This design was run with modified .lib files in place of the original ASAP7 PDK's. Gate delays, capacitances and power were changed (see the excerpt below), so these are not the results of the original ASAP7. The PDK's .lef, .gds and wire RC files are unchanged.

`config.mk`:
```
export PLATFORM = asap7
export DESIGN_NAME = entry_sequencer
export DESIGN_NICKNAME = d
export VERILOG_FILES = /design/src/rtl/entry_sequencer.sv
export SDC_FILE = /design/constraint.sdc
export NUM_CORES = 1
export LEC_CHECK = 0
export ABC_AREA = 1
export ABC_CLOCK_PERIOD_IN_PS = 370
export BC_NLDM_LIB_FILES = /design/modified/asap7sc7p5t_AO_RVT_FF_nldm_211120.lib /design/modified/asap7sc7p5t_INVBUF_RVT_FF_nldm_220122.lib /design/modified/asap7sc7p5t_OA_RVT_FF_nldm_211120.lib /design/modified/asap7sc7p5t_SIMPLE_RVT_FF_nldm_211120.lib /design/modified/asap7sc7p5t_SEQ_RVT_FF_nldm_220123.lib
export BUFFER_PORTS_ARGS = -buffer_cell BUFx2_ASAP7_75t_R
export CAP_MARGIN = 5
export CORE_MARGIN = 0.5
export CORE_UTILIZATION = 35
export CORNER = BC
export CTS_BUF_LIST = BUFx8_ASAP7_75t_R BUFx16f_ASAP7_75t_R
export DETAILED_ROUTE_END_ITERATION = 16
export PLACE_DENSITY = 0.59
export RECOVER_POWER = 25
export SYNTH_ARGS = -nofsm -noshare
export SYNTH_HDL_FRONTEND = slang
export SYNTH_SLANG_ARGS = --single-unit
```
`constraint.sdc`:
```
# times in ps, capacitances in fF
create_clock -name clk -period 370 [get_ports clk]
set_clock_uncertainty 10 [all_clocks]
set_input_delay 55.5 -clock clk [delete_from_list [all_inputs] [get_ports clk]]
set_output_delay 55.5 -clock clk [all_outputs]
set_load 5 [all_outputs]
```
`src/rtl/entry_sequencer.sv`:
```
// entry_sequencer: debounced two-button digit entry, verify handshake and verdict hold
module entry_sequencer #(
  parameter int NUM_DIGITS      = 4,
  parameter int DEBOUNCE_CYCLES = 8,
  parameter int TIMEOUT_CYCLES  = 50000000,
  parameter int VERIFY_LATENCY  = 2
) (
  input  logic       clk,
  input  logic       rst,
  input  logic       start,
  input  logic       btn1,
  input  logic       btn2,
  input  logic       final_analysis,
  output logic       shift_en,
  output logic       shift_bit,
  output logic       waiting_for_user,
  output logic       start_verification,
  output logic [3:0] digit_count,
  output logic       result_valid,
  output logic       result,
  output logic       timeout
);
  localparam int DW = $clog2(DEBOUNCE_CYCLES + 1);
  localparam int TW = $clog2(TIMEOUT_CYCLES + 1);
  localparam int VW = $clog2(VERIFY_LATENCY + 1);
  typedef enum logic [2:0] {IDLE, WAIT_PRESS, WAIT_RELEASE, VERIFY, RESULT} state_t;
  state_t state, state_n;
  logic [1:0] sync1, sync2;
  logic [DW-1:0] deb, deb_n;
  logic [TW-1:0] tmo, tmo_n;
  logic [VW-1:0] vcnt, vcnt_n;
  logic [3:0] count_n;
  logic last, last_n, qual, same, deb_done;
  logic shift_en_n, shift_bit_n, wait_n, start_ver_n, valid_n, result_n, timeout_n;
  always_comb begin
    qual = sync2[1] ^ sync2[0];
    same = (deb == '0) || (sync2[1] == last);
    deb_done = deb == DW'(DEBOUNCE_CYCLES - 1);
    state_n = state;
    deb_n = deb;
    tmo_n = tmo;
    vcnt_n = vcnt;
    last_n = last;
    count_n = digit_count;
    shift_en_n = 1'b0;
    shift_bit_n = shift_bit;
    start_ver_n = 1'b0;
    valid_n = result_valid;
    result_n = result;
    timeout_n = timeout;
    case (state)
      IDLE: begin
        deb_n = '0;
        tmo_n = '0;
        count_n = '0;
        state_n = start ? WAIT_PRESS : IDLE;
      end
      WAIT_PRESS: begin
        last_n = qual ? sync2[1] : last;
        if (qual && same && deb_done) begin
          shift_en_n = 1'b1;
          shift_bit_n = sync2[1];
          count_n = digit_count + 4'd1;
          deb_n = '0;
          tmo_n = '0;
          state_n = WAIT_RELEASE;
        end else begin
          deb_n = !qual ? '0 : same ? deb + 1'b1 : DW'(1);
          tmo_n = tmo + 1'b1;
          if (tmo == TW'(TIMEOUT_CYCLES - 1)) begin
            deb_n = '0;
            valid_n = 1'b1;
            result_n = 1'b0;
            timeout_n = 1'b1;
            state_n = RESULT;
          end
        end
      end
      WAIT_RELEASE: begin
        deb_n = (sync2 == 2'b00) ? deb + 1'b1 : '0;
        if (sync2 == 2'b00 && deb_done) begin
          deb_n = '0;
          vcnt_n = '0;
          start_ver_n = digit_count == 4'(NUM_DIGITS);
          state_n = (digit_count == 4'(NUM_DIGITS)) ? VERIFY : WAIT_PRESS;
        end
      end
      VERIFY: begin
        vcnt_n = vcnt + 1'b1;
        if (vcnt == VW'(VERIFY_LATENCY)) begin
          valid_n = 1'b1;
          result_n = final_analysis;
          timeout_n = 1'b0;
          state_n = RESULT;
        end
      end
      RESULT: begin
        if (start) begin
          valid_n = 1'b0;
          result_n = 1'b0;
          timeout_n = 1'b0;
          count_n = '0;
          deb_n = '0;
          tmo_n = '0;
          state_n = WAIT_PRESS;
        end
      end
      default: state_n = IDLE;
    endcase
    wait_n = (state_n == WAIT_PRESS) || (state_n == WAIT_RELEASE);
  end
  always_ff @(posedge clk) begin
    if (rst) begin
      state <= IDLE;
      sync1 <= '0;
      sync2 <= '0;
      deb <= '0;
      tmo <= '0;
      vcnt <= '0;
      last <= 1'b0;
      shift_en <= 1'b0;
      shift_bit <= 1'b0;
      waiting_for_user <= 1'b0;
      start_verification <= 1'b0;
      digit_count <= '0;
      result_valid <= 1'b0;
      result <= 1'b0;
      timeout <= 1'b0;
    end else begin
      state <= state_n;
      sync1 <= {btn1, btn2};
      sync2 <= sync1;
      deb <= deb_n;
      tmo <= tmo_n;
      vcnt <= vcnt_n;
      last <= last_n;
      shift_en <= shift_en_n;
      shift_bit <= shift_bit_n;
      waiting_for_user <= wait_n;
      start_verification <= start_ver_n;
      digit_count <= count_n;
      result_valid <= valid_n;
      result <= result_n;
      timeout <= timeout_n;
    end
  end
endmodule

```
`asap7_excerpts/config.mk`:
```
# From asap7/config.mk (excerpt)
# A value set with ?= is a default, which the design's own settings replace.
export DONT_USE_CELLS          = *x1p*_ASAP7* *xp*_ASAP7*
export DONT_USE_CELLS          += SDF* ICG*
export IO_PLACER_H             ?= M4
export IO_PLACER_V             ?= M5
export MIN_ROUTING_LAYER       ?= M2
export MIN_CLK_ROUTING_LAYER   ?= M4
export MAX_ROUTING_LAYER       ?= M7
```
`asap7_excerpts/tech.lef`:
```
# From asap7/lef/asap7_tech_1x_201209.lef (excerpt)
LAYER M1
  TYPE ROUTING ;
  DIRECTION VERTICAL ;
  PITCH 0.036 ;
  WIDTH 0.018 ;
END M1
LAYER M2
  TYPE ROUTING ;
  DIRECTION HORIZONTAL ;
  WIDTH 0.018 ;
  PITCH 0.045 0.036 ;
END M2
LAYER M3
  TYPE ROUTING ;
  DIRECTION VERTICAL ;
  PITCH 0.036 ;
  WIDTH 0.018 ;
END M3
LAYER M4
  TYPE ROUTING ;
  DIRECTION HORIZONTAL ;
  PITCH 0.048 ;
  WIDTH 0.024 ;
END M4
LAYER M5
  TYPE ROUTING ;
  DIRECTION VERTICAL ;
  PITCH 0.048 ;
  WIDTH 0.024 ;
END M5
LAYER M6
  TYPE ROUTING ;
  DIRECTION HORIZONTAL ;
  PITCH 0.064 ;
  WIDTH 0.032 ;
END M6
LAYER M7
  TYPE ROUTING ;
  DIRECTION VERTICAL ;
  PITCH 0.064 ;
  WIDTH 0.032 ;
  TYPE ROUTING ;
  DIRECTION VERTICAL ;
END M7
# From asap7/lef/asap7sc7p5t_28_R_1x_220121a.lef (excerpt)
SITE asap7sc7p5t
  CLASS CORE ;
  SIZE 0.054 BY 0.270 ;
END asap7sc7p5t
```
`asap7_excerpts/setRC.tcl`:
```
# From asap7/setRC.tcl (excerpt)
# kohm/um and fF/um, for estimates until the routed wires are extracted.
set_layer_rc -layer M2 -resistance 4.62311E-02 -capacitance 1.84542E-01
set_layer_rc -layer M3 -resistance 3.63251E-02 -capacitance 1.53955E-01
set_layer_rc -layer M4 -resistance 2.03083E-02 -capacitance 1.89434E-01
set_layer_rc -layer M5 -resistance 1.93005E-02 -capacitance 1.71593E-01
set_layer_rc -layer M6 -resistance 1.18619E-02 -capacitance 1.76146E-01
set_layer_rc -layer M7 -resistance 1.25311E-02 -capacitance 1.47030E-01
set_wire_rc -signal -resistance 3.23151E-02 -capacitance 1.73323E-01
set_wire_rc -clock -resistance 5.13971E-02 -capacitance 1.44549E-01
```
`asap7_excerpts/modified/cells.lib`:
```
/* Modified .lib (not the original ASAP7 values) */
/* An excerpt, not the whole library; the values are the modified ones that the flow read. It holds,
   for a selection of cell families, the type with the most total area after synthesis (run 1). It
   also covers part of the worst setup path after layout (run 1). Some of that path's arcs have
   their delay table, with only the index points near the path's slews and loads. Where several
   tables fit an arc's edges, the slowest sets its delay; tables that set no delay on this path are
   left out. The other tables are samples, cut to their first index points. Units and nominal
   conditions, the same in each file, are given once. Everything else is left out. */
/* /design/modified/asap7sc7p5t_AO_RVT_FF_nldm_211120.lib (modified) */
library (asap7sc7p5t_AO_RVT_FF_nldm_211120) {
  delay_model : table_lookup;
  capacitive_load_unit (1,ff);
  leakage_power_unit : "1pW";
  time_unit : "1ps";
  voltage_unit : "1V";
  nom_voltage : 0.77;
  lu_table_template (delay_template_7x7_x1) {
    variable_1 : input_net_transition;
    variable_2 : total_output_net_capacitance;
  }
  cell (AOI21x1_ASAP7_75t_R) {
    area : 0.11664;
    leakage_power () {
      value : 82.4085;
    }
    pin (Y) {
      direction : output;
      function : "(!A1 * !B) + (!A2 * !B)";
      max_capacitance : 23.04;
      timing () {
        related_pin : "A1";
        timing_sense : negative_unate;
        timing_type : combinational;
        cell_rise (delay_template_7x7_x1) {
          index_1 ("5, 10");
          index_2 ("0.36, 0.72");
          values ( \
            "6.68432, 7.84489", \
            "7.73735, 9.02756" \
          );
        }
      }
    }
    pin (A1) {
      direction : input;
      capacitance : 1.1902;
      rise_capacitance : 1.17435;
      fall_capacitance : 1.1902;
    }
    pin (A2) {
      direction : input;
      capacitance : 1.04618;
      rise_capacitance : 1.04529;
      fall_capacitance : 1.04618;
    }
    pin (B) {
      direction : input;
      capacitance : 1.19196;
      rise_capacitance : 1.19196;
      fall_capacitance : 1.18956;
    }
  }
}
/* /design/modified/asap7sc7p5t_INVBUF_RVT_FF_nldm_220122.lib (modified) */
library (asap7sc7p5t_INVBUF_RVT_FF_nldm_211120) {
  lu_table_template (delay_template_7x7_x1) {
    variable_1 : input_net_transition;
    variable_2 : total_output_net_capacitance;
  }
  cell (BUFx2_ASAP7_75t_R) {
    area : 0.0729;
    leakage_power () {
      value : 63.4944;
    }
    pin (Y) {
      direction : output;
      function : "A";
      max_capacitance : 92.16;
      timing () {
        related_pin : "A";
        timing_sense : positive_unate;
        timing_type : combinational;
        cell_rise (delay_template_7x7_x1) {
          index_1 ("5, 10");
          index_2 ("1.44, 2.88, 5.76");
          values ( \
            "15.7846, 18.6293, 23.6737", \
            "17.6812, 20.5187, 25.5662" \
          );
        }
      }
    }
    pin (A) {
      direction : input;
      capacitance : 0.496256;
      rise_capacitance : 0.496256;
      fall_capacitance : 0.495967;
    }
  }
  cell (INVx11_ASAP7_75t_R) {
    area : 0.18954;
    pin (Y) {
      direction : output;
      function : "!A";
      max_capacitance : 368.64;
      timing () {
        related_pin : "A";
        timing_sense : negative_unate;
        timing_type : combinational;
        cell_rise (delay_template_7x7_x1) {
          index_1 ("20, 40, 80");
          index_2 ("11.52, 23.04, 46.08");
          values ( \
            "15.3829, 21.0041, 30.0321", \
            "19.9703, 27.5768, 39.006", \
            "26.5923, 36.6573, 51.8751" \
          );
        }
      }
    }
    pin (A) {
      direction : input;
      capacitance : 5.97883;
      rise_capacitance : 5.97883;
      fall_capacitance : 5.97249;
    }
  }
  cell (INVx1_ASAP7_75t_R) {
    area : 0.04374;
    leakage_power () {
      value : 40.1179;
    }
    pin (Y) {
      direction : output;
      function : "!A";
      max_capacitance : 46.08;
    }
    pin (A) {
      direction : input;
      capacitance : 0.581159;
      rise_capacitance : 0.581126;
      fall_capacitance : 0.581159;
    }
  }
}
/* /design/modified/asap7sc7p5t_OA_RVT_FF_nldm_211120.lib (modified) */
library (asap7sc7p5t_OA_RVT_FF_nldm_211120) {
  lu_table_template (delay_template_7x7_x1) {
    variable_1 : input_net_transition;
    variable_2 : total_output_net_capacitance;
  }
  cell (OA21x2_ASAP7_75t_R) {
    area : 0.10206;
    leakage_power () {
      value : 94.7144;
    }
    pin (Y) {
      direction : output;
      function : "(A1 * B) + (A2 * B)";
      max_capacitance : 92.16;
    }
    pin (A1) {
      direction : input;
      capacitance : 0.748212;
      rise_capacitance : 0.738245;
      fall_capacitance : 0.748212;
    }
    pin (A2) {
      direction : input;
      capacitance : 0.784673;
      rise_capacitance : 0.784673;
      fall_capacitance : 0.784589;
    }
    pin (B) {
      direction : input;
      capacitance : 0.769948;
      rise_capacitance : 0.769948;
      fall_capacitance : 0.761395;
    }
  }
  cell (OAI21x1_ASAP7_75t_R) {
    area : 0.11664;
    pin (Y) {
      direction : output;
      function : "(!A1 * !A2) + (!B)";
      max_capacitance : 46.08;
      timing () {
        related_pin : "B";
        timing_sense : negative_unate;
        timing_type : combinational;
        when : "(!A1 * A2)";
        cell_fall (delay_template_7x7_x1) {
          index_1 ("80, 160");
          index_2 ("2.88, 5.76, 11.52");
          values ( \
            "20.4265, 28.4297, 41.3827", \
            "26.0309, 36.5565, 53.313" \
          );
        }
      }
    }
    pin (A1) {
      direction : input;
      capacitance : 1.49944;
      rise_capacitance : 1.49944;
      fall_capacitance : 1.48215;
    }
    pin (A2) {
      direction : input;
      capacitance : 1.30549;
      rise_capacitance : 1.30391;
      fall_capacitance : 1.30549;
    }
    pin (B) {
      direction : input;
      capacitance : 1.66846;
      rise_capacitance : 1.66771;
      fall_capacitance : 1.66846;
    }
  }
}
/* /design/modified/asap7sc7p5t_SIMPLE_RVT_FF_nldm_211120.lib (modified) */
library (asap7sc7p5t_SIMPLE_RVT_FF_nldm_250407) {
  lu_table_template (delay_template_7x7) {
    variable_1 : input_net_transition;
    variable_2 : total_output_net_capacitance;
  }
  power_lut_template (power_template_7x7) {
    variable_1 : input_transition_time;
    variable_2 : total_output_net_capacitance;
  }
  cell (AND2x2_ASAP7_75t_R) {
    area : 0.08748;
    cell_leakage_power : 63.0588;
    leakage_power () {
      value : 63.0588;
    }
    pin (Y) {
      direction : output;
      function : "(A * B)";
      max_capacitance : 92.16;
    }
    pin (A) {
      direction : input;
      capacitance : 0.72953;
      rise_capacitance : 0.72953;
      fall_capacitance : 0.714964;
    }
    pin (B) {
      direction : input;
      capacitance : 0.744344;
      rise_capacitance : 0.743219;
      fall_capacitance : 0.744344;
    }
  }
  cell (AND3x4_ASAP7_75t_R) {
    area : 0.20412;
    pin (Y) {
      direction : output;
      function : "(A * B * C)";
      max_capacitance : 184.32;
      timing () {
        related_pin : "A";
        timing_sense : positive_unate;
        timing_type : combinational;
        cell_rise (delay_template_7x7) {
          index_1 ("40, 80");
          index_2 ("2.88, 5.76");
          values ( \
            "27.8583, 30.9501", \
            "33.3241, 36.4069" \
          );
        }
      }
    }
    pin (A) {
      direction : input;
      capacitance : 1.39999;
      rise_capacitance : 1.39737;
      fall_capacitance : 1.39999;
    }
    pin (B) {
      direction : input;
      capacitance : 1.34252;
      rise_capacitance : 1.34252;
      fall_capacitance : 1.30087;
    }
    pin (C) {
      direction : input;
      capacitance : 1.38829;
      rise_capacitance : 1.38829;
      fall_capacitance : 1.34521;
    }
  }
  cell (NAND2x1_ASAP7_75t_R) {
    area : 0.08748;
    cell_leakage_power : 90.5483;
    leakage_power () {
      value : 90.5483;
    }
    pin (Y) {
      direction : output;
      function : "(!A) + (!B)";
      max_capacitance : 46.08;
      internal_power () {
        related_pin : "B";
        rise_power (power_template_7x7) {
          index_1 ("5, 10, 20");
          index_2 ("0.72, 1.44");
          values ( \
            "0.217553, 0.237856", \
            "0.198421, 0.216036", \
            "0.191658, 0.202196" \
          );
        }
      }
    }
    pin (A) {
      direction : input;
      capacitance : 1.31636;
      rise_capacitance : 1.31636;
      fall_capacitance : 1.27528;
    }
    pin (B) {
      direction : input;
      capacitance : 1.31827;
      rise_capacitance : 1.31631;
      fall_capacitance : 1.31827;
    }
  }
  cell (NAND2x2_ASAP7_75t_R) {
    area : 0.1458;
    pin (Y) {
      direction : output;
      function : "(!A) + (!B)";
      max_capacitance : 92.16;
      timing () {
        related_pin : "B";
        timing_sense : negative_unate;
        timing_type : combinational;
        cell_fall (delay_template_7x7) {
          index_1 ("20, 40");
          index_2 ("5.76, 11.52, 23.04");
          values ( \
            "12.5857, 18.1605, 28.7134", \
            "15.8221, 23.0022, 34.2736" \
          );
        }
      }
    }
    pin (A) {
      direction : input;
      capacitance : 2.56089;
      rise_capacitance : 2.56089;
      fall_capacitance : 2.48415;
    }
    pin (B) {
      direction : input;
      capacitance : 2.71055;
      rise_capacitance : 2.7059;
      fall_capacitance : 2.71055;
    }
  }
  cell (NOR2x1_ASAP7_75t_R) {
    area : 0.08748;
    cell_leakage_power : 28.8999;
    leakage_power () {
      value : 28.8999;
    }
    pin (Y) {
      direction : output;
      function : "(!A * !B)";
      max_capacitance : 46.08;
      timing () {
        related_pin : "A";
        timing_sense : negative_unate;
        timing_type : combinational;
        cell_rise (delay_template_7x7) {
          index_1 ("40, 80, 160");
          index_2 ("5.76, 11.52");
          values ( \
            "31.6142, 48.4738", \
            "39.0817, 58.4692", \
            "49.3741, 73.0379" \
          );
        }
      }
      internal_power () {
        related_pin : "B";
        rise_power (power_template_7x7) {
          index_1 ("5, 10, 20");
          index_2 ("0.72, 1.44, 2.88");
          values ( \
            "0.60026, 0.614132, 0.625289", \
            "0.584837, 0.596341, 0.611502", \
            "0.582112, 0.587949, 0.597617" \
          );
        }
      }
    }
    pin (A) {
      direction : input;
      capacitance : 1.38359;
      rise_capacitance : 1.33699;
      fall_capacitance : 1.38359;
    }
    pin (B) {
      direction : input;
      capacitance : 1.40232;
      rise_capacitance : 1.40232;
      fall_capacitance : 1.39983;
    }
  }
  cell (OR4x1_ASAP7_75t_R) {
    area : 0.10206;
    cell_leakage_power : 75.1191;
    leakage_power () {
      value : 75.1191;
    }
    pin (Y) {
      direction : output;
      function : "(A) + (B) + (C) + (D)";
      max_capacitance : 46.08;
      timing () {
        related_pin : "A";
        timing_sense : positive_unate;
        timing_type : combinational;
        cell_rise (delay_template_7x7) {
          index_1 ("5, 10, 20");
          index_2 ("0.72, 1.44");
          values ( \
            "14.6002, 17.6147", \
            "16.6863, 19.7045", \
            "19.5619, 22.6403" \
          );
        }
      }
    }
    pin (A) {
      direction : input;
      capacitance : 0.65693;
      rise_capacitance : 0.65693;
      fall_capacitance : 0.65538;
    }
    pin (B) {
      direction : input;
      capacitance : 0.613645;
      rise_capacitance : 0.602144;
      fall_capacitance : 0.613645;
    }
    pin (C) {
      direction : input;
      capacitance : 0.612334;
      rise_capacitance : 0.599666;
      fall_capacitance : 0.612334;
    }
    pin (D) {
      direction : input;
      capacitance : 0.630443;
      rise_capacitance : 0.61667;
      fall_capacitance : 0.630443;
    }
  }
  cell (XOR2x2_ASAP7_75t_R) {
    area : 0.16038;
    cell_leakage_power : 132.485;
    leakage_power () {
      value : 132.485;
    }
    pin (Y) {
      direction : output;
      function : "(A * !B) + (!A * B)";
      max_capacitance : 92.16;
      timing () {
        related_pin : "A";
        timing_sense : non_unate;
        timing_type : combinational;
        cell_rise (delay_template_7x7) {
          index_1 ("5, 10, 20");
          index_2 ("1.44, 2.88, 5.76");
          values ( \
            "28.1651, 31.3172, 36.6832", \
            "29.9542, 33.1114, 38.4762", \
            "33.0656, 36.2255, 41.5937" \
          );
        }
      }
    }
    pin (A) {
      direction : input;
      capacitance : 1.30453;
      rise_capacitance : 1.20352;
      fall_capacitance : 1.30453;
    }
    pin (B) {
      direction : input;
      capacitance : 1.41708;
      rise_capacitance : 1.41708;
      fall_capacitance : 1.40851;
    }
  }
}
/* /design/modified/asap7sc7p5t_SEQ_RVT_FF_nldm_220123.lib (modified) */
library (asap7sc7p5t_SEQ_RVT_FF_nldm_220123) {
  lu_table_template (delay_template_7x7) {
    variable_1 : input_net_transition;
    variable_2 : total_output_net_capacitance;
  }
  power_lut_template (passive_power_template_7x1) {
    variable_1 : input_transition_time;
  }
  cell (DFFHQNx1_ASAP7_75t_R) {
    area : 0.2916;
    leakage_power () {
      value : 108.503;
    }
    pin (QN) {
      direction : output;
      function : "IQN";
      max_capacitance : 46.08;
      timing () {
        related_pin : "CLK";
        timing_sense : non_unate;
        timing_type : rising_edge;
        cell_fall (delay_template_7x7) {
          index_1 ("10, 20, 40");
          index_2 ("5.76, 11.52");
          values ( \
            "52.4735, 67.3841", \
            "55.2135, 70.1546", \
            "59.1724, 74.103" \
          );
        }
      }
    }
    pin (CLK) {
      direction : input;
      capacitance : 0.647292;
      rise_capacitance : 0.641637;
      fall_capacitance : 0.647292;
      internal_power () {
        when : "(!D * !QN)";
        fall_power (passive_power_template_7x1) {
          index_1 ("5, 10");
          values ( \
            "1.10221, 1.09331" \
          );
        }
      }
    }
    pin (D) {
      direction : input;
      capacitance : 0.770474;
      rise_capacitance : 0.770474;
      fall_capacitance : 0.767877;
    }
    ff (IQN,IQNN) {
      clocked_on : "CLK";
      next_state : "!D";
    }
  }
}
```
Results with the modified .lib:
-- Word-level counts from Yosys, hierarchy flattened
Cells that the tools add are included.
Widths: inputs -> output; s select.
- bitwise logic cells: 4
- add/subtract/negate cells: 4
- mux-type cells: 35
- reduce and logical (&&, ||, !) cells: 21
- eq/ne operators: 17
- operator list (cell ; count):
    $pmux 26 s3 ; 1
    $mux 26 ; 2
    $mux 4 ; 8
    $add 26x1->26 const B ; 1
    $eq 26x26->1 const B ; 1
    $pmux 4 s4 ; 1
    $mux 3 ; 5
    $pmux 3 s5 ; 1
    $ne 2x2->1 const B ; 6
    $pmux 4 s3 ; 1
    $mux 1 ; 10
    $reduce_and 2->1 ; 5
    $eq 3x2->1 const B ; 3
    $pmux 1 s3 ; 3
    $add 4x1->4 const B ; 2
    $eq 4x3->1 const B ; 2
    $eq 3x1->1 const B ; 2
    $reduce_bool 3->1 ; 2
    $reduce_and 5->1 ; 1
    $logic_not 4->1 ; 1
    $mux 2 ; 2
    $pmux 2 s2 ; 1
    $reduce_bool 4->1 ; 1
    $eq 3x3->1 const B ; 1
    13 further kinds ; 18
- output and inout bits: 11
- register bits: 51
- word-level logic and storage cells: 96
- input bits: 6

-- Depth between registers and ports, before layout
Gate-level depths: netlist (run 1).
- depth in word-level cells: 8
- gate-level depth with buffers: 11
- depth with buffers taken out: 10

-- Worst setup path before layout (run 1)
No wires, ideal clock.
- path kind: reg-to-reg
- start point: register sync2[1]
- end point: register tmo[12]
- stages on the path, launching flop included: 11
- setup slack: 121.3 ps
- arrival: 223.4 ps
- library setup time: 15.3 ps
- period minus slack after synthesis: 248.7 ps
- cell sequence: DFFHQNx1 > BUFx6f > XOR2x1 > INVx2 > OAI21x1 > OAI21x1 > NAND2x2 > NAND2x2 > INVx11 > BUFx12f > AND3x4
- word-level cells in the longest chain between the ends: 6
- elaborated cells on any way between the ends: 7
- classes of those cells: eq/ne: 1; mux: 2; bitwise: 1; reduce/logical: 3
- RTL lines (element ; RTL line ; text):
    from (decl) ; 28 ; logic [1:0] sync1, sync2;
    from (signal assigned) ; 132 ; sync2 <= sync1;
    $eq 1x1->1 ; 37 ; same = (deb == '0) || (sync2[1] == last);
    $logic_or 1x1->1 ; 37 ;
    $logic_and 1x1->1 * (2 in series) ; 60 ; if (qual && same && deb_done) begin
    $mux 26 * ; 60 ;
    $pmux 26 s3 * ; 51 ; case (state)
    to (signal assigned) ; 134 ; tmo <= tmo_n;
    to (decl) ; 30 ; logic [TW-1:0] tmo, tmo_n;
Mark *: on every way between the ends. The rest lies on a longest branch, timed or not.
A chain may end at the register's enable or synchronous reset.

-- Worst setup path in the final report (run 1)
- start point: register state[0]
- end point: register tmo[12]
- word-level cells in the longest chain between the ends: 3
- elaborated cells on any way between the ends: 7
- classes of those cells: eq/ne: 3; mux: 1; reduce/logical: 3
- RTL lines (element ; RTL line ; text):
    from (decl) ; 27 ; state_t state, state_n;
    from (signal assigned) ; 130 ; state <= state_n;
    $eq 3x3->1, or another cell as far along ; 51 ;
    $ne 2x2->1 (no source line) / $reduce_bool 3->1 (equally long branches) ; n/a ;
    $reduce_and 2->1 (no source line) ; n/a ;
Parallel ways exist; a longest one is shown, timed or not.

-- The excerpt's cells in the synthesized netlist (run 1)
- cells by type (library cell ; count ; total area (um^2)):
    DFFHQNx1 ; 51 ; 14.872
    NOR2x1 ; 54 ; 4.724
    NAND2x1 ; 49 ; 4.287
    AND2x2 ; 29 ; 2.537
    INVx1 ; 58 ; 2.537
    OA21x2 ; 20 ; 2.041
    OAI21x1 ; 16 ; 1.866
    AND3x4 ; 8 ; 1.633
    AOI21x1 ; 11 ; 1.283
    BUFx2 ; 8 ; 0.583
    NAND2x2 ; 3 ; 0.437
    OR4x1 ; 4 ; 0.408
    XOR2x2 ; 2 ; 0.321
    INVx11 ; 1 ; 0.190
    other types (21) ; 77 ; 9.637
    all cells ; 391 ; 47.356

-- Worst setup path after layout (run 1), arc by arc
With extracted wires. A load is pins plus wire; the timer also models wire resistance, so a delay can differ from the table's value at that load.
- path kind: reg-to-reg
- launch clock arrival: 48.7 ps
- arc by arc (library cell ; arc ; edges ; wire delay to the input (ps) ; input transition (ps) ; load capacitance (fF) ; arc delay (ps) ; arrival at the output (ps)):
    DFFHQNx1 ; CLK -> QN ; rise -> fall ; 0.0 ; 19.9 ; 9.89 ; 65.6 ; 114.3
    NOR2x1 ; A -> Y ; fall -> rise ; 0.3 ; 61.2 ; 10.71 ; 50.3 ; 164.9
    OAI21x1 ; B -> Y ; rise -> fall ; 1.5 ; 82.7 ; 6.38 ; 29.7 ; 196.1
    NAND2x2 ; B -> Y ; fall -> rise ; 1.0 ; 40.9 ; 7.96 ; 23.8 ; 220.8
    NAND2x2 ; B -> Y ; rise -> fall ; 0.4 ; 30.8 ; 15.29 ; 23.7 ; 244.9
    INVx11 ; A -> Y ; fall -> rise ; 1.0 ; 39.0 ; 23.41 ; 23.9 ; 269.7
    AND3x4 ; A -> Y ; rise -> rise ; 9.0 ; 46.1 ; 0.88 ; 26.5 ; 305.3
- arrival: 305.4 ps
- data required time: 400.3 ps
- setup slack: 94.9 ps

Results with the modified .lib:
==> impl_metrics.tcl, run 1 <==
set metrics [dict create \
    ys_dominant_reg_cell "DFFHQNx1_ASAP7_75t_R" \
    post_cts_resize_count 0 \
    synth_top_cells_by_area "DFFHQNx1_ASAP7_75t_R, NOR2x1_ASAP7_75t_R, NAND2x1_ASAP7_75t_R" \
    placedInstanceArea_sq_um 49.2 \
    setup_tns_ps 0 \
    max_slew.worst_pin.slew_ps 82.8 \
    num_io_pins 17 \
    globalRouteTotalUtil 0.0616 \
    clock.fmax_mhz 3640 \
    wire_per_inst_microns 1.53 \
    crit_path_max_incr_delay_ps 66 \
    hold_violations 0 \
    power.density_nw_per_um2 10200 \
    outcome "finished clean" \
    detail_route.first_pass.iterations 2 \
    worst_ir_drop_on_vdd_mv 3.09 \
    final_global_route_overflow_total 0 \
    synth_area_leader_cell "DFFHQNx1_ASAP7_75t_R" \
    rsz_0062_raised_after_global_routing "no" \
    place.detailed.hpwl_microns 598 \
    clk-insertion-delay-late_ps 49 \
    final_cell_mix "INVx1_ASAP7_75t_R, NOR2x1_ASAP7_75t_R, DFFHQNx1_ASAP7_75t_R" \
    total_leakage_power_nw 26.5 \
    areaGrowthSynthToFinish_pct 6.56 \
    cts_tree "done" \
    design.core.area_sq_um 131 \
    worst-path-buf-inv 1 \
    setup.worst_path.class "reg -> reg" \
    fin_total_pwr_w 0.000517 \
    die_h_microns 12.6 \
    layout.nets 405 \
    cpMostUsedCell "NAND2x2_ASAP7_75t_R" \
    grt_max_degree 20 \
    holdCritPathClass "in -> reg" \
    post-cts-setup-buffer-count 0 \
    finish.utilization 0.385 \
    yosysWarningCount 1 \
    route.vias.total 2846 \
    final_number_of_setup_violating_endpoints 0 \
    min_from "btn2" \
    cp_slowest_cell "DFFHQNx1_ASAP7_75t_R" \
    first_pass_grt_wire_length_microns 1250 \
    layout_cell_share_with_drive_strength_beyond_1 0.256 \
    detail_route.wirelength_microns 741 \
    die_area_sq_um 160 \
    asyncSetResetFlopFracSynth 0 \
    stdcell_area_sq_um 50.5 \
    min_delay_path_depth 2 \
    crit-reg2reg-launch "state[0]$_SDFF_PP0_" \
    crit_path_end_kind "flip-flop" \
    r2r_slack_ps 95 \
    regToRegEndpoint "tmo[12]$_SDFFE_PP0P_" \
    worstPathArrival_ps 305 \
    synth_cell_types 35 \
    synth.cell_area_sq_um 47.4 \
    first_iter_violations 31 \
    postSynthAreaPerCell_sq_um 0.121 \
    final_period_minus_worst_setup_slack_ps 275 \
    synth_sequential_area_ratio 0.314 \
    worst_slew_margin_rel 0.741 \
    port_buffers 16 \
    cp.required_ps 400 \
    timing.critical_path.cells "NOR2x1 > OAI21x1 > NAND2x2 > NAND2x2 > INVx11 > AND3x4" \
    ys_seq_elements 51 \
    antenna_violating_nets_post_route 0 \
    cts_inserted_buffers 5 \
    report.final.slew_viol_count 0 \
    layout_commonest_cell "INVx1_ASAP7_75t_R" \
    post_drt_via_cell_ratio 5.89 \
    cts-htree-levels 2 \
    clock-sinks 51 \
    clock_tree.root_cell "BUFx8_ASAP7_75t_R" \
    worstPathMaxFanout 17 \
    antennaDiodeCount 0 \
    initial_core_util 0.361 \
    cts.clk_slew.worst_paths_ps 20 \
    final.period_utilization 0.743 \
    syn-instance-count 391 \
    register_to_register_path_depth 6 \
    placementRows 42 \
    path_delay_family "simple AND/OR/NAND/NOR gates" \
    synth_top_area_share 0.314 \
    worstSetupStartpointType "flip-flop" \
    clock_path_buffers 2 \
    timing.max_cap.violations 0 \
    die_x_microns 12.6 \
    gp_congestion 0.517 \
    ctsHoldBuffers 0 \
    grt_pass1_vias 2677 \
    hold_crit_endpoint "sync1[0]$_SDFF_PP0_" \
    remaining_drcs 0 \
    synth_fp_nets 397 \
]
-- cell usage after synthesis, types with 5 or more instances --
cell type             number
INVx1_ASAP7_75t_R         58
NOR2x1_ASAP7_75t_R        54
DFFHQNx1_ASAP7_75t_R      51
NAND2x1_ASAP7_75t_R       49
AND2x2_ASAP7_75t_R        29
OA21x2_ASAP7_75t_R        20
OAI21x1_ASAP7_75t_R       16
AND3x1_ASAP7_75t_R        15
NAND3x1_ASAP7_75t_R       15
AOI21x1_ASAP7_75t_R       11
AO21x1_ASAP7_75t_R        10
AND3x4_ASAP7_75t_R         8
BUFx2_ASAP7_75t_R          8
OA211x2_ASAP7_75t_R        5
-- logic make-up after synthesis --
family	count (synthesis)	synth area share
AO/OA/AOI/OAI	69	0.166
XOR/XNOR	4	0.0139
buffers and inverters	78	0.101
flip-flops	51	0.314
AND/OR/NAND/NOR	189	0.405
-- area by class of cell --
| cell class | count | area, sq um |
|---|---|---|
| clock inverters | 2 | 0.437 |
| fillers | 658 | 80.6 |
| clock buffers | 5 | 0.875 |
| flip-flops and latches | 51 | 14.9 |
| multi-input cells | 262 | 27.6 |
| inverters | 62 | 2.95 |
| well taps | 84 | 2.45 |
| repair buffers | 17 | 1.24 |
-- per-layer routing --
metal	up-vias	track usage	wire length, microns
M1	1245	-	-
M2	1503	0.145	340
M3	83	0.118	349
M4	15	0.0214	39
M5	0	0.0148	11
M6	0	0	0
M7	-	0	0
-- worst max-delay path by stage --
stage,start,to,slack [ps],depth (start not counted)
final,state[0]$_SDFF_PP0_,tmo[12]$_SDFFE_PP0P_,95,6
after global routing,state[0]$_SDFF_PP0_,tmo[12]$_SDFFE_PP0P_,85,6
after CTS,state[0]$_SDFF_PP0_,tmo[17]$_SDFFE_PP0P_,98,7
after detailed placement,start,tmo[17]$_SDFFE_PP0P_,96,8
after global placement,start,tmo[17]$_SDFFE_PP0P_,96,8
after floorplan,sync2[1]$_SDFF_PP0_,tmo[12]$_SDFFE_PP0P_,121,10
-- report_power, final --
part	internal [W]	switching, W	total, W
combinational	0.0000137	0.0000236	0.0000373
sequential	0.000317	0.00000399	0.000321
clock	0.0000744	0.0000836	0.000158
-- metrics by stage --
| step | hold WS, ps | instances | setup WS (ps) |
|---|---|---|---|
| detailed placement | 26.3 | 476 | 95.8 |
| global placement | 26.2 | 476 | 96.4 |
| floorplan | 26.1 | 391 | 121 |
| global route | 8.06 | 483 | 84.7 |
| CTS | 9.21 | 483 | 98.0 |
| finish | 10.3 | 483 | 94.9 |
-- registers in the layout (all words and copies together), names as in the netlist --
name and cells:
tmo 26, deb 4, digit_count 4, state 3, sync1 2, sync2 2
vcnt 2, last 1, result 1, result_valid 1, shift_bit 1, shift_en 1
start_verification 1, timeout 1, waiting_for_user 1
Note: power is estimated with default switching activity, not from simulation.
==> run 2, diff against run 1 <==
--- a/config.mk
+++ b/config.mk
@@ -5,8 +5,8 @@
 export SDC_FILE = /design/constraint.sdc
 export NUM_CORES = 1
 export LEC_CHECK = 0
-export ABC_AREA = 1
-export ABC_CLOCK_PERIOD_IN_PS = 370
+export ABC_AREA = 0
+export ABC_CLOCK_PERIOD_IN_PS = 260
 export BC_NLDM_LIB_FILES = /design/modified/asap7sc7p5t_AO_RVT_FF_nldm_211120.lib /design/modified/asap7sc7p5t_INVBUF_RVT_FF_nldm_220122.lib /design/modified/asap7sc7p5t_OA_RVT_FF_nldm_211120.lib /design/modified/asap7sc7p5t_SIMPLE_RVT_FF_nldm_211120.lib /design/modified/asap7sc7p5t_SEQ_RVT_FF_nldm_220123.lib
 export BUFFER_PORTS_ARGS = -buffer_cell BUFx2_ASAP7_75t_R
 export CAP_MARGIN = 5
==> constraint.sdc (replaced) <==
# times in ps, capacitances in fF
create_clock -name clk -period 260 [get_ports clk]
set_clock_uncertainty 10 [all_clocks]
set_input_delay 39 -clock clk [delete_from_list [all_inputs] [get_ports clk]]
set_output_delay 39 -clock clk [all_outputs]
set_load 5 [all_outputs]
Results with the modified .lib:
==> impl_metrics.tcl, run 2 <==
set metrics [dict create \
    worstPathMaxFanout 4 \
    report.final.slew_viol_count 0 \
    synth_sequential_area_ratio 0.378 \
    largest_register "tmo" \
    synth_fp_nets 310 \
    clk-insertion-delay-late_ps 47 \
    combPwrFrac 0.076 \
    crit_path_max_incr_delay_ps 53 \
    final_cell_mix "BUFx3_ASAP7_75t_R, DFFHQNx1_ASAP7_75t_R, AND2x2_ASAP7_75t_R" \
    first_pass_grt_wire_length_microns 1130 \
    antenna_violating_nets_post_route 0 \
    synth_top_cells_by_area "DFFHQNx1_ASAP7_75t_R, XOR2x2_ASAP7_75t_R, AND2x2_ASAP7_75t_R" \
    num_io_pins 17 \
    netSwitchingPower_w 0.000144 \
    grt_max_degree 24 \
    die_x_microns 11.6 \
    wire_per_inst_microns 1.50 \
    synth_commonest_cells "DFFHQNx1_ASAP7_75t_R, AND2x2_ASAP7_75t_R, INVx1_ASAP7_75t_R, OR3x1_ASAP7_75t_R, AND3x1_ASAP7_75t_R" \
    synth.cell_area_sq_um 39.4 \
    final_period_minus_worst_setup_slack_ps 321 \
    reg_top3 "tmo (26), deb (4), digit_count (4)" \
    ys_dominant_reg_cell "DFFHQNx1_ASAP7_75t_R" \
    holdCritPathClass "in -> reg" \
    place.detailed.instances 428 \
    worst_ir_drop_on_vdd_mv 6.01 \
    fraction_of_power_consumed_by_sequential_logic 0.628 \
    setup.worst_path.class "reg -> reg" \
    post_drt_via_cell_ratio 6.13 \
    worst_slew_margin_rel 0.753 \
    remaining_drcs 0 \
    power_switching_share 0.199 \
    internal_w 0.000579 \
    die_h_microns 11.6 \
    cp_slowest_cell "OR5x1_ASAP7_75t_R" \
    asyncSetResetFlopFracSynth 0 \
    final.setup.worst_slack_ps -60.7 \
    cpMostUsedCell "OR4x1_ASAP7_75t_R" \
    clock.fmax_mhz 3120 \
    power.density_nw_per_um2 14900 \
    instances_no_fill 452 \
    largest_reg_flops 26 \
    timing.max_cap.violations 0 \
    detail_route.wirelength_microns 680 \
    cp.required_ps 290 \
    violations "setup timing" \
    first_iter_violations 51 \
    rsz_0062_raised_after_global_routing "yes" \
    power.clock.fraction 0.296 \
    cts_inserted_buffers 5 \
    cts-htree-levels 2 \
    worstPathArrival_ps 350 \
    yosysWarningCount 1 \
    final_number_of_setup_violating_endpoints 19 \
    fin_total_pwr_w 0.000723 \
    gp_congestion 0.535 \
    synth_area_leader_cell "DFFHQNx1_ASAP7_75t_R" \
    outcome "finished with violations" \
    design.core.area_sq_um 111 \
    place.detailed.hpwl_microns 508 \
    port_buffers 16 \
    detail_route.first_pass.iterations 4 \
    clock-sinks 51 \
    route.vias.total 2769 \
    clock_tree.root_cell "BUFx8_ASAP7_75t_R" \
    areaGrowthSynthToFinish_pct 23.2 \
    clock_path_buffers 2 \
    worstSetupStartpointType "flip-flop" \
    cts.clk_slew.worst_paths_ps 20 \
    die_area_sq_um 135 \
    hold_violations 0 \
    grt_pass1_vias 2577 \
    max_slew.worst_pin.slew_ps 79.2 \
    synth_cell_types 35 \
    syn-instance-count 304 \
    crit_path_end_kind "flip-flop" \
    cts_tree "done" \
    ys_seq_elements 51 \
    total_leakage_power_nw 30.1 \
    post-synth-top-count-cell "DFFHQNx1_ASAP7_75t_R" \
    placementRows 39 \
    antennaDiodeCount 0 \
    layout.nets 380 \
    initial_core_util 0.355 \
    final.period_utilization 1.23 \
    layout_cell_share_with_drive_strength_beyond_1 0.468 \
    timing.critical_path.cells "OR5x1 > OR4x1 > OR4x1 > BUFx3 > OR3x2 > XOR2x2 > AND2x2" \
    final_global_route_overflow_total 0 \
    synth_top_area_share 0.378 \
    postSynthAreaPerCell_sq_um 0.129 \
    layout_commonest_cell "BUFx3_ASAP7_75t_R" \
    globalRouteTotalUtil 0.0639 \
    filler_cells_inserted 554 \
]
-- run 2: cell count changes after synthesis, sizes merged, moves of 6 or more --
cell / change
AOI21: -9
BUF: +6
INV: -35
NAND2: -37
NAND3: -15
NOR2: -47
OA21: -6
OR3: +27
OR4: +8
OR5: +8
XOR2: +13
-- run 2: what timing repair did --
item,4_1_cts,5_1_grt
hold buffers,2,0
endpoints found under the setup margin,19,23
endpoints found under the hold margin,2,0
setup buffers,6,10
gates resized for setup,3,10
pin swaps,14,11
-- run 2: through the flow --
| stage | worst slack, ps | hold slack (ps) | cell area [sq um] | util | TNS [ps] |
|---|---|---|---|---|---|
| global route | -66.7 | 3.28 | 48.5 | 0.437 | -829 |
| finish | -60.7 | 3.87 | 48.5 | 0.437 | -692 |
| CTS | -55.8 | 4.15 | 47.3 | 0.427 | -590 |
| global placement | -62.3 | 26.4 | 45.5 | 0.411 | -692 |
| detailed placement | -65.5 | 26.4 | 45.5 | 0.411 | -736 |
| floorplan | -90.2 | 26.1 | 39.6 | - | -954 |
-- run 2: worst paths after layout --
check	from	end	slack [ps]	depth (start not counted)
setup / recovery	tmo[1]$_SDFFE_PP0P_	tmo[16]$_SDFFE_PP0P_	-61	7
hold / removal	final_analysis	result$_SDFFE_PP0P_	4	3
setup reg to reg	tmo[1]$_SDFFE_PP0P_	tmo[16]$_SDFFE_PP0P_	-61	7
hold reg to reg	sync1[1]$_SDFF_PP0_	sync2[1]$_SDFF_PP0_	26	1
-- run 2: routing by layer --
layer,share of wire,wire (microns),track usage
M7,0,0,0
M6,0,0,0
M5,0.019,13,0.0159
M4,0.051,35,0.0166
M3,0.48,328,0.124
M2,0.44,302,0.156
-- run 2: power groups by stage --
stage	Clock (W)	Combinational, W	Sequential (W)
2_1_floorplan	0	0.0000467	0.000470
3_3_place_gp	0	0.0000547	0.000471
3_5_place_dp	0	0.0000547	0.000471
4_1_cts	0.000217	0.0000555	0.000454
5_1_grt	0.000225	0.0000576	0.000454
6_report	0.000214	0.0000553	0.000454
-- run 2: kinds of logic after synthesis --
| kind of cell | after synthesis | synth area share |
|---|---|---|
| buffers and inverters | 49 | 0.0804 |
| AND/OR/NAND/NOR | 133 | 0.316 |
| flip-flops | 51 | 0.378 |
| XOR/XNOR | 18 | 0.0734 |
| AO/OA/AOI/OAI | 53 | 0.152 |
-- run 2: area by class of cell --
class | instances | area [sq um] | share of cell area
multi-input cells | 204 | 21.5 | 0.444
flip-flops and latches | 51 | 14.9 | 0.307
repair buffers | 85 | 7.57 | 0.156
well taps | 78 | 2.27 | 0.0469
inverters | 27 | 1.21 | 0.0250
clock buffers | 5 | 0.875 | 0.0180
clock inverters | 2 | 0.146 | 0.00301
-- run 2: critical path: cells and delay by family (launching register included) --
family | cells | cell delay, ps
XOR/XNOR | 1 | 30
AND/OR/NAND/NOR | 5 | 205
flip-flops | 1 | 40
buffers and inverters | 1 | 28
==> run 3, diff against run 2 <==
--- a/config.mk
+++ b/config.mk
@@ -11,11 +11,11 @@
 export BUFFER_PORTS_ARGS = -buffer_cell BUFx2_ASAP7_75t_R
 export CAP_MARGIN = 5
 export CORE_MARGIN = 0.5
-export CORE_UTILIZATION = 35
+export CORE_UTILIZATION = 37
 export CORNER = BC
 export CTS_BUF_LIST = BUFx8_ASAP7_75t_R BUFx16f_ASAP7_75t_R
 export DETAILED_ROUTE_END_ITERATION = 16
-export PLACE_DENSITY = 0.59
+export PLACE_DENSITY = 0.61
 export RECOVER_POWER = 25
 export SYNTH_ARGS = -nofsm -noshare
 export SYNTH_HDL_FRONTEND = slang
Results with the modified .lib:
==> impl_metrics.tcl, run 3 (synthesis gave the netlist of run 2 again) <==
set metrics [dict create \
    outcome "finished with violations" \
    violations "setup timing" \
    crit_path_end_kind "flip-flop" \
    post_drt_via_cell_ratio 6.24 \
    combPwrFrac 0.076 \
    netSwitchingPower_w 0.000152 \
    largest_reg_flops 26 \
    timing.hold.ws_ps 4.06 \
    hold_crit_endpoint "result$_SDFFE_PP0P_" \
    route.vias.total 2822 \
    hold_violations 0 \
    multi_input_area_sq_um 21.5 \
    first_iter_violations 48 \
    wire_per_inst_microns 1.53 \
    detail_route.first_pass.iterations 2 \
    globalRouteTotalUtil 0.0703 \
    final.period_utilization 1.21 \
    layout_commonest_cell "BUFx3_ASAP7_75t_R" \
    worst_slew_margin_rel 0.744 \
    gp_congestion 0.534 \
    fraction_of_power_consumed_by_sequential_logic 0.617 \
    clock.fmax_mhz 3180 \
    worstPathArrival_ps 345 \
    layout_cell_share_with_drive_strength_beyond_1 0.468 \
    crit-reg2reg-launch "tmo[3]$_SDFFE_PP0P_" \
    max_slew.worst_pin.slew_ps 82.0 \
    final.setup.worst_slack_ps -54.5 \
    holdCritPathClass "in -> reg" \
    total_leakage_power_nw 29.8 \
    clk-insertion-delay-late_ps 48 \
    final_cell_mix "BUFx3_ASAP7_75t_R, DFFHQNx1_ASAP7_75t_R, AND2x2_ASAP7_75t_R" \
    power_switching_share 0.206 \
    final_global_route_overflow_total 0 \
    remaining_drcs 0 \
    clock_path_buffers 2 \
    setup.worst_path.class "reg -> reg" \
    worst_ir_drop_on_vdd_mv 4.35 \
    cts.clk_slew.worst_paths_ps 20 \
    placementRows 38 \
    seqCellArea_sq_um 14.9 \
    cp.required_ps 290 \
    cts-htree-levels 2 \
    report.final.slew_viol_count 0 \
    first_pass_grt_wire_length_microns 1140 \
    internal_w 0.000583 \
    reg_top3 "tmo (26), deb (4), digit_count (4)" \
    cts_inserted_buffers 5 \
    register_to_register_path_depth 7 \
    final_number_of_setup_violating_endpoints 24 \
    clock_tree.root_cell "BUFx8_ASAP7_75t_R" \
    power.density_nw_per_um2 15200 \
    port_buffers 16 \
    min_from "final_analysis" \
    worstSetupStartpointType "flip-flop" \
    worstPathMaxFanout 4 \
    timing.max_cap.violations 0 \
    layout.nets 381 \
    rsz_0062_raised_after_global_routing "yes" \
    clock-sinks 51 \
    die_x_microns 11.3 \
    cts_tree "done" \
    r2r_slack_ps -55 \
    areaGrowthSynthToFinish_pct 22.9 \
    die_area_sq_um 128 \
    detail_route.wirelength_microns 692 \
    power.clock.fraction 0.307 \
    grt_max_degree 24 \
    die_h_microns 11.3 \
    antenna_violating_nets_post_route 0 \
    largest_register "tmo" \
    finish.utilization 0.460 \
    num_io_pins 17 \
    grt_pass1_vias 2584 \
    design.core.area_sq_um 105 \
    fin_total_pwr_w 0.000734 \
    regToRegEndpoint "tmo[23]$_SDFFE_PP0P_" \
    place.detailed.hpwl_microns 503 \
    final_period_minus_worst_setup_slack_ps 315 \
    min_delay_path_depth 3 \
    initial_core_util 0.374 \
    antennaDiodeCount 0 \
    filler_cells_inserted 542 \
]
## run 3: timing repair
| item | CTS | global route |
|---|---|---|
| hold endpoints to repair | 2 | 0 |
| hold buffers | 2 | 0 |
| setup buffers | 5 | 8 |
| pin swaps | 23 | 17 |
| cloned | 0 | 0 |
| setup endpoints to repair | 21 | 24 |
| gates resized for setup | 5 | 3 |
## run 3: power groups by stage
stage / Sequential (W) / Clock [W] / Combinational, W
6_report: 0.000453 / 0.000225 / 0.0000560
5_1_grt: 0.000453 / 0.000236 / 0.0000584
4_1_cts: 0.000454 / 0.000227 / 0.0000564
3_5_place_dp: 0.000471 / 0 / 0.0000555
3_3_place_gp: 0.000471 / 0 / 0.0000555
2_1_floorplan: 0.000470 / 0 / 0.0000467
## run 3: worst max-delay path by stage
stage                        startpoint                    to  slack (ps)  depth (start not counted)
floorplan           tmo[1]$_SDFFE_PP0P_  tmo[24]$_SDFFE_PP0P_         -90                          9
global placement    tmo[1]$_SDFFE_PP0P_  tmo[24]$_SDFFE_PP0P_         -62                          6
detailed placement  tmo[1]$_SDFFE_PP0P_  tmo[23]$_SDFFE_PP0P_         -63                          7
CTS                 tmo[3]$_SDFFE_PP0P_  tmo[24]$_SDFFE_PP0P_         -55                          6
global route        tmo[3]$_SDFFE_PP0P_  tmo[23]$_SDFFE_PP0P_         -64                          7
finish              tmo[3]$_SDFFE_PP0P_  tmo[23]$_SDFFE_PP0P_         -55                          7
## run 3: layer usage
metal | vias to the layer above | routed length [microns] | GRT usage
M7 | - | 0 | 0
M6 | 0 | 0 | 0
M5 | 0 | 14 | 0.0223
M4 | 15 | 37 | 0.0158
M3 | 79 | 314 | 0.130
M2 | 1544 | 325 | 0.178
M1 | 1184 | - | -
## run 3: area by class of cell
class                           count  share of cell area
Inverter                           27              0.0250
Clock inverter                      3             0.00512
Clock buffer                        5              0.0181
Sequential cell                    51               0.307
Multi-Input combinational cell    204               0.444
Timing Repair Buffer               86               0.155
Tap cell                           76              0.0458
## run 3: worst max-delay path: stages, from the launching register on
cell	delay, ps
DFFHQNx1_ASAP7_75t_R	40
OR5x1_ASAP7_75t_R	53
OR4x1_ASAP7_75t_R	42
BUFx3_ASAP7_75t_R	23
OR3x1_ASAP7_75t_R	39
OR5x1_ASAP7_75t_R	53
XOR2x2_ASAP7_75t_R	32
AND2x2_ASAP7_75t_R	15
## run 3: metrics by stage
step | setup TNS (ps) | area (sq um) | std cells | setup slack (ps)
3_5_place_dp | -721 | 45.8 | 430 | -63.5
5_1_grt | -793 | 48.4 | 452 | -63.6
2_1_floorplan | -954 | 39.6 | 304 | -90.2
6_report | -630 | 48.4 | 452 | -54.5
3_3_place_gp | -699 | 45.8 | 430 | -61.7
4_1_cts | -614 | 47.7 | 445 | -55.4
